File: src/rtl/fetch_ifid_stage.sv
// Instruction fetch stage with IF/ID pipeline register.
// Keeps one imem request in flight; handles ID stall and EX redirect.
module fetch_ifid_stage #(
  parameter logic [31:0] RESET_PC  = 32'h0000_0000,
  parameter logic [31:0] NOP_INSTR = 32'h0000_0013
) (
  input  logic        clk,
  input  logic        rst,
  output logic        imem_req,
  output logic [31:0] imem_addr,
  input  logic        imem_gnt,
  input  logic [31:0] imem_rdata,
  input  logic        imem_rvalid,
  input  logic        id_stall,
  input  logic        redirect_valid,
  input  logic [31:0] redirect_pc,
  output logic [31:0] id_instr,
  output logic [31:0] id_pc,
  output logic [31:0] id_pc_plus4,
  output logic        id_valid
);

  localparam logic [1:0] StFetch = 2'd0;
  localparam logic [1:0] StWait  = 2'd1;
  localparam logic [1:0] StHold  = 2'd2;
  localparam logic [1:0] StDrop  = 2'd3;

  logic [1:0]  state_q, state_d;
  logic [31:0] pc_q, pc_d;
  logic [31:0] req_pc_q, req_pc_d;
  logic [31:0] skid_instr_q, skid_instr_d;
  logic [31:0] skid_pc_q, skid_pc_d;
  logic [31:0] id_instr_q, id_instr_d;
  logic [31:0] id_pc_q, id_pc_d;
  logic [31:0] id_pc_plus4_q, id_pc_plus4_d;
  logic        id_valid_q, id_valid_d;

  logic        deliver;
  logic [31:0] deliver_instr;
  logic [31:0] deliver_pc;

  always_comb begin
    state_d       = state_q;
    pc_d          = pc_q;
    req_pc_d      = req_pc_q;
    skid_instr_d  = skid_instr_q;
    skid_pc_d     = skid_pc_q;
    id_instr_d    = id_instr_q;
    id_pc_d       = id_pc_q;
    id_pc_plus4_d = id_pc_plus4_q;
    id_valid_d    = id_valid_q;
    deliver       = 1'b0;
    deliver_instr = '0;
    deliver_pc    = '0;

    if (redirect_valid) begin
      // Flush beats stall; any response still owed becomes stale and is dropped.
      pc_d       = redirect_pc & 32'hFFFF_FFFC;
      id_valid_d = 1'b0;
      id_instr_d = NOP_INSTR;
      case (state_q)
        StFetch: state_d = imem_gnt ? StDrop : StFetch;
        StHold:  state_d = StFetch;
        default: state_d = imem_rvalid ? StFetch : StDrop;
      endcase
    end else begin
      case (state_q)
        StFetch: begin
          if (imem_gnt) begin
            req_pc_d = pc_q;
            pc_d     = pc_q + 32'd4;
            state_d  = StWait;
          end
        end
        StWait: begin
          if (imem_rvalid) begin
            if (id_stall) begin
              skid_instr_d = imem_rdata;
              skid_pc_d    = req_pc_q;
              state_d      = StHold;
            end else begin
              deliver       = 1'b1;
              deliver_instr = imem_rdata;
              deliver_pc    = req_pc_q;
              state_d       = StFetch;
            end
          end
        end
        StHold: begin
          if (!id_stall) begin
            deliver       = 1'b1;
            deliver_instr = skid_instr_q;
            deliver_pc    = skid_pc_q;
            state_d       = StFetch;
          end
        end
        default: begin
          if (imem_rvalid) state_d = StFetch;
        end
      endcase

      if (deliver) begin
        id_valid_d    = 1'b1;
        id_instr_d    = deliver_instr;
        id_pc_d       = deliver_pc;
        id_pc_plus4_d = deliver_pc + 32'd4;
      end else if (!id_stall) begin
        id_valid_d = 1'b0;
        id_instr_d = NOP_INSTR;
      end
    end
  end

  always_ff @(posedge clk) begin
    if (rst) begin
      state_q       <= StFetch;
      pc_q          <= RESET_PC;
      req_pc_q      <= '0;
      skid_instr_q  <= '0;
      skid_pc_q     <= '0;
      id_instr_q    <= NOP_INSTR;
      id_pc_q       <= '0;
      id_pc_plus4_q <= 32'd4;
      id_valid_q    <= 1'b0;
    end else begin
      state_q       <= state_d;
      pc_q          <= pc_d;
      req_pc_q      <= req_pc_d;
      skid_instr_q  <= skid_instr_d;
      skid_pc_q     <= skid_pc_d;
      id_instr_q    <= id_instr_d;
      id_pc_q       <= id_pc_d;
      id_pc_plus4_q <= id_pc_plus4_d;
      id_valid_q    <= id_valid_d;
    end
  end

  assign imem_req    = (state_q == StFetch) && !rst;
  assign imem_addr   = pc_q & 32'hFFFF_FFFC;
  assign id_instr    = id_instr_q;
  assign id_pc       = id_pc_q;
  assign id_pc_plus4 = id_pc_plus4_q;
  assign id_valid    = id_valid_q;

endmodule
File: config.mk
export PLATFORM = asap7
export DESIGN_NAME = fetch_ifid_stage
export DESIGN_NICKNAME = d
export VERILOG_FILES = /design/src/rtl/fetch_ifid_stage.sv
export SDC_FILE = /design/constraint.sdc
export NUM_CORES = 1
export LEC_CHECK = 0
export BUFFER_PORTS_ARGS = -buffer_cell BUFx4_ASAP7_75t_R
export CAP_MARGIN = 30
export CELL_PAD_IN_SITES_DETAIL_PLACEMENT = 1
export CELL_PAD_IN_SITES_GLOBAL_PLACEMENT = 2
export CORE_ASPECT_RATIO = 1.4
export CORE_UTILIZATION = 38
export CORNER = BC
export CTS_BUF_LIST = BUFx2_ASAP7_75t_R BUFx4_ASAP7_75t_R BUFx8_ASAP7_75t_R
export DETAILED_ROUTE_END_ITERATION = 8
export PLACE_DENSITY_LB_ADDON = 0.08
export REMOVE_ABC_BUFFERS = 1
export SETUP_SLACK_MARGIN = 5.0
export SLEW_MARGIN = 10
export SYNTH_ARGS = -nofsm -noshare
export SYNTH_HDL_FRONTEND = slang
export SYNTH_SLANG_ARGS = --single-unit
File: constraint.sdc
# times in ps, capacitances in fF
create_clock -name clk -period 300 [get_ports clk]
set_input_delay 15 -clock clk [delete_from_list [all_inputs] [get_ports clk]]
set_output_delay 15 -clock clk [all_outputs]
set_load 0.5 [all_outputs]
# Word-level counts from Yosys, hierarchy flattened
# Cells that the tools add are included.
[classes]
add_sub_neg = 2
eq_ne = 6
n_mux = 30
bitwise_logic = 1
n_reduce_logical = 13
[op_table]
columns = ["op", "count"]
rows = [
  ["2-to-1 mux 32 bit", 12],
  ["case mux 32 bit (2 select lines)", 2],
  ["adder 32 x 3 -> 32 bit, second input constant", 2],
  ["2-to-1 mux 2 bit", 8],
  ["inequality test 3 bit, second input constant", 3],
  ["AND reduction 4 bit", 2],
  ["case mux 2 bit (3 select lines)", 1],
  ["AND reduction 2 bit", 3],
  ["2-to-1 mux 1 bit", 5],
  ["case mux 2 bit (2 select lines)", 1],
  ["nonzero test 2 bit", 2],
  ["nonzero test 4 bit", 1],
  ["AND reduction 3 bit", 1],
  ["equality test 2 x 1 -> 1 bit, second input constant", 1],
  ["equality test 2 bit, second input constant", 1],
  ["zero test 2 bit", 1],
  ["inequality test 2 x 1 -> 1 bit, second input constant", 1],
  ["case mux 1 bit (2 select lines)", 1],
  ["OR reduction 2 bit", 1],
  ["logical AND 1 bit", 1],
  ["zero test 1 bit", 1],
  ["inverter 1 bit", 1],
]
[word_totals]
register_bits = 227
in_bits = 70
out_inout_bits = 130
word_cells = 62

# Logic depth before layout (Yosys ltp)
[depth]
ltp_word = 5
mapped_depth = 9
ltp_nobuf = 7

# Least setup slack after synthesis
# No wires, ideal clock.
[synth_path]
path_type = "register to register"
startpoint = "reg state_q[0]"
endpoint = "reg id_pc_plus4_q[31] (netlist: id_pc_plus4[31])"
setup_time_ps = 14.8
arrival_ps = 258.1
required_ps = 285.2
slack_ps = 27.1
path_stages_with_launch = 9
path_buffers = 2
period_less_slack_ps = 272.9
cell_sequence = "DFFHQNx1 > BUFx6f > OR4x1 > BUFx6f > OA33x2 > OR5x1 > OR5x1 > OR4x1 > OAI21x1"
[synth_via]
elab_chain_len = 4
elab_cells_between_ends = 8
cone_classes = "add/sub (1); eq/ne (2); mux (4); reduce/logical (1)"
[synth_rtl]
columns = ["element", "line_no", "rtl"]
rows = [
  ["start: declaration", "28", "logic [1:0] state_q, state_d;"],
  ["start signal: assignment", "116", "state_q <= StFetch;"],
  ["start signal: assignment", "126", "state_q <= state_d;"],
  ["equality test 2 bit or equality test 2 x 1 -> 1 bit (tied branches)", "67", "case (state_q)"],
  ["case mux 32 bit (2 select lines) or case mux 1 bit (2 select lines) (tied branches)", "67", ""],
  ["2-to-1 mux 32 bit or 2-to-1 mux 1 bit (tied branches)", "56", "if (redirect_valid) begin"],
  ["adder 32 x 3 -> 32 bit or AND reduction 2 bit (tied branches)", "--", ""],
  ["end signal: assignment", "133", "id_pc_plus4_q <= id_pc_plus4_d;"],
  ["end: declaration", "35", "logic [31:0] id_pc_plus4_q, id_pc_plus4_d;"],
]
# Parallel ways exist; a longest one is shown, timed or not. The select of a mux whose other input is x is not followed.
# A chain may end at the register's enable or synchronous reset.

# Worst setup path after layout
[layout_path]
startpoint = "reg state_q[1]"
endpoint = "reg id_pc_plus4_q[27] (netlist: id_pc_plus4[27])"
# The elaborated chain is that of the path after synthesis.

==> run summary <==
In the global route stage, overall resource usage came out at 9.18%. The synthesized netlist occupies a cell area of 157 sq um. The M4 usage in global routing was 2.83%; the fill cell total of the finished layout was 2761. The path category of the worst min-delay check was in -> reg. The proportion of layout cells with a drive suffix above 1 came out at 46.3%.

Entering global routing, the biggest net connects 59 pins. For the final core area utilization, the log shows 48.1%. TritonCTS built the clock tree. In this run the static leakage power is 0.129 uW.

The die covers 499 sq um. The logs give 1615 for the net count reported at finish and 597 uW for the net switching power. Counting distinct cell types in the post-synthesis netlist gives 38. The number of cells on the worst reg-to-reg path is 8, and the number of hold-slack violations in the final timing report is 0.

The internal portion of the total power is 1880 uW. After detailed routing, the M3 layer carries 1.82 mm of wire. Across all hold checks on the routed design, the worst slack comes to 3.43 ps.

In the global route stage, M2 resource usage came out at 21.1%. The upper clock frequency limit was 3500 MHz. Leaving out fill and tap cells, the most frequent cell in the layout is DFFHQNx1_ASAP7_75t_R. STA classifies the critical path startpoint as a register. Summed over all nets, the half-perimeter wirelength after detailed placement is 2.69 mm. The reg2reg setup slack came out at 14 ps.

From bottom edge to top edge, the die measures 26.0 microns. The clock network accounts for 37.5% of the total power. The logs give 11846 for the count of vias placed by the detailed router and 0 for the number of max-cap violations. IR analysis of the VDD net gives a maximum drop of 4.10 mV. The flow ran to the end, and the final reports show no timing, DRC or antenna violations. The final wirelength is 3.83 mm, and the initial DRC count is 297.

The measured slew at the worst slew-check pin is 141 ps. The average instance in the mapped netlist occupies 0.127 sq um. The final setup violation count came out at 0.

The area added between synthesis and finish works out to 24.7%. For this design the ratio of total power to cell area is 12700 nW/um^2. The post-route antenna net violation count was 0; the clock latency at the later pin of the worst-skew pair was 63 ps. During I/O placement, the number of pins put on the boundary was 200.

The logs give 407 sq um for the placeable core region and 0 for the count of final max-slew check failures. The initial utilization of the core area, before any placement, comes to 38.6%. 0 antenna diodes ended up in the layout. The maximum level of the CTS H-tree is 1, and the clock-pin slew of the registers on the worst-case setup and hold paths is 12 ps.

The number of clock buffers inserted by TritonCTS was 26. Before antenna repair, the detailed router went through 5 iterations. The critical path in this run is classified as reg -> reg. The tools report the first-pass GRT wire length as 6.01 mm.

The number of flip-flops and latches in the synthesized netlist is 217, and the data arrival at the endpoint of the critical path is 340 ps. In the layout the commonest cells are DFFHQNx1_ASAP7_75t_R (217), INVx1_ASAP7_75t_R (197), BUFx4_ASAP7_75t_R (191). The total overflow left after global routing is 0. The sum of negative setup slack was 0 ps; the wire length on M2 was 1.62 mm. After detailed routing, the average wire length per cell comes to 2.20 microns. The worst path in the final design needs a cycle of 286 ps, including I/O delays and setup. The routing usage on M3 was 18.9%; the horizontal extent of the die was 19.2 microns. In the routed design, unresolved DRC markers number 0. The total clock sinks is 217, and the worst relative slew slack is 55.9%. For the M4 wirelength from detailed routing, the log shows 298 microns. In this run, the combinational gates consume 14.5% of the power. The fraction of the cycle the final worst path needs is 95.2%, and the required time reported for the critical path endpoint is 354 ps.

Net switching is 24.1% of the power. The floorplan has 88 rows. In the routed layout, each cell is associated on average with a via count of 6.81. The top fanout value on the critical path is 22.

Clock root buffer: BUFx8_ASAP7_75t_R. Setup repair after global routing left no endpoint under its margin. Yosys warning count: 1.

The congestion estimate from routability-driven global placement came to 0.529. The sequential share of power was 47.9%. The clock passes through at most 3 buffers. Number of cells produced by synthesis: 1236. The kind of end point of the critical path is a register. Counting instances, the worst hold path has a depth of 4. Via count of the first global-routing pass: 11507. Global-route layer with the greatest usage: M2. Across the routed clock network, the largest skew measured is 4.72 ps. The run gives 40.3% as the sequential area share after synthesis. Count of buffers from port buffering: 191.
-- timing repair --
action / CTS / global route
hold buffers: 144 / 1
setup endpoints to repair: 0 / 10
setup buffers: 0 / 0
hold endpoints to repair: 97 / 1
gates resized for setup: 0 / 3
-- synth_stat cells (all sizes together) --
cell    instances  area (sq um)
AOI211          4         0.700
OA211         129          15.0
OAI21          11          1.28
OR4            33          3.37
AND4            5         0.525
AO32            5         0.583
AND3           16          1.40
AO22            9          1.18
NOR2           55          4.81
AOI21           6         0.700
OA33            3         0.437
OR2            19          1.66
AND2           38          3.32
OAI22           7          1.02
OR3            66          5.77
TIELO           1        0.0437
AND5            3         0.350
OA222          29          5.07
AO222           1         0.175
INV           201          8.84
OA22           16          2.33
XOR2            9          1.44
OR5            23          2.68
XNOR2          26          4.18
NOR3            6         0.962
NAND3           2         0.321
AO221           4         0.583
DFFHQN        217          63.3
OA21           24          2.45
NAND2         129          11.3
AO21           39          3.41
BUF           100          7.60
-- cell families after synthesis --
logic type             synth area share (%)
XOR/XNOR                               3.59
other                                0.0279
AO/OA/AOI/OAI                          22.3
buffers and inverters                  10.5
AND/OR/NAND/NOR                        23.3
flip-flops                             40.3
-- layer usage --
metal | vias up | part of all wire [%]
M7 | - | 0
M6 | 0 | 0
M5 | 0 | 2.3
M4 | 91 | 7.8
M3 | 460 | 48
M2 | 6449 | 42
M1 | 4846 | -
-- critical path, cell delays in order (launching register included) --
cell                  delay (ps)
DFFHQNx1_ASAP7_75t_R          44
INVx2_ASAP7_75t_R             19
OR4x2_ASAP7_75t_R             41
BUFx6f_ASAP7_75t_R            22
OA22x2_ASAP7_75t_R            27
OR4x1_ASAP7_75t_R             47
NOR2x1_ASAP7_75t_R            22
AND5x1_ASAP7_75t_R            32
AO221x1_ASAP7_75t_R           16
-- final cells by class --
type | count | area (sq um) | share of cell area [%]
Multi-Input combinational cell | 717 | 77.2 | 39.4
Inverter | 201 | 8.85 | 4.52
Timing Repair Buffer | 376 | 34.3 | 17.5
Sequential cell | 217 | 63.3 | 32.3
Tie cell | 6 | 0.262 | 0.134
Tap cell | 176 | 5.13 | 2.62
Clock inverter | 5 | 0.306 | 0.157
Clock buffer | 42 | 6.33 | 3.23
-- flip-flops by register name (all words and copies together) (netlist names) --
| name | count |
|---|---|
| id_pc_plus4 | 30 |
| id_valid | 1 |
| pc_q | 30 |
| req_pc_q | 30 |
| skid_instr_q | 32 |
| id_instr | 32 |
| skid_pc_q | 30 |
| id_pc | 30 |
| state_q | 2 |
-- power by group through the flow --
stage	Sequential, uW	Combinational [uW]	Clock [uW]
finish	1190	360	930
global route	1190	380	982
floorplan	1220	205	0
global placement	1220	322	0
detailed placement	1220	323	0
CTS	1190	363	947
-- metrics by stage --
stage               power [uW]  std cells  setup slack (ps)  cell area [sq um]
global route              2550       1740              6.31                196
finish                    2480       1740              14.3                196
CTS                       2500       1739              7.62                195
floorplan                 1430       1141              -188                149
detailed placement        1540       1548              4.96                178
global placement          1540       1548              8.46                178
-- worst paths after layout --
| check | from | endpoint |
|---|---|---|
| worst max register to register | state_q[1] | id_pc_plus4[27] |
| worst max-delay path | state_q[1] | id_pc_plus4[27] |
| worst min-delay path | imem_rdata[20] | skid_instr_q[20] |
| worst min register to register | id_pc[31] | id_pc[31] |
No activity file was read; power rests on OpenSTA's default activity.
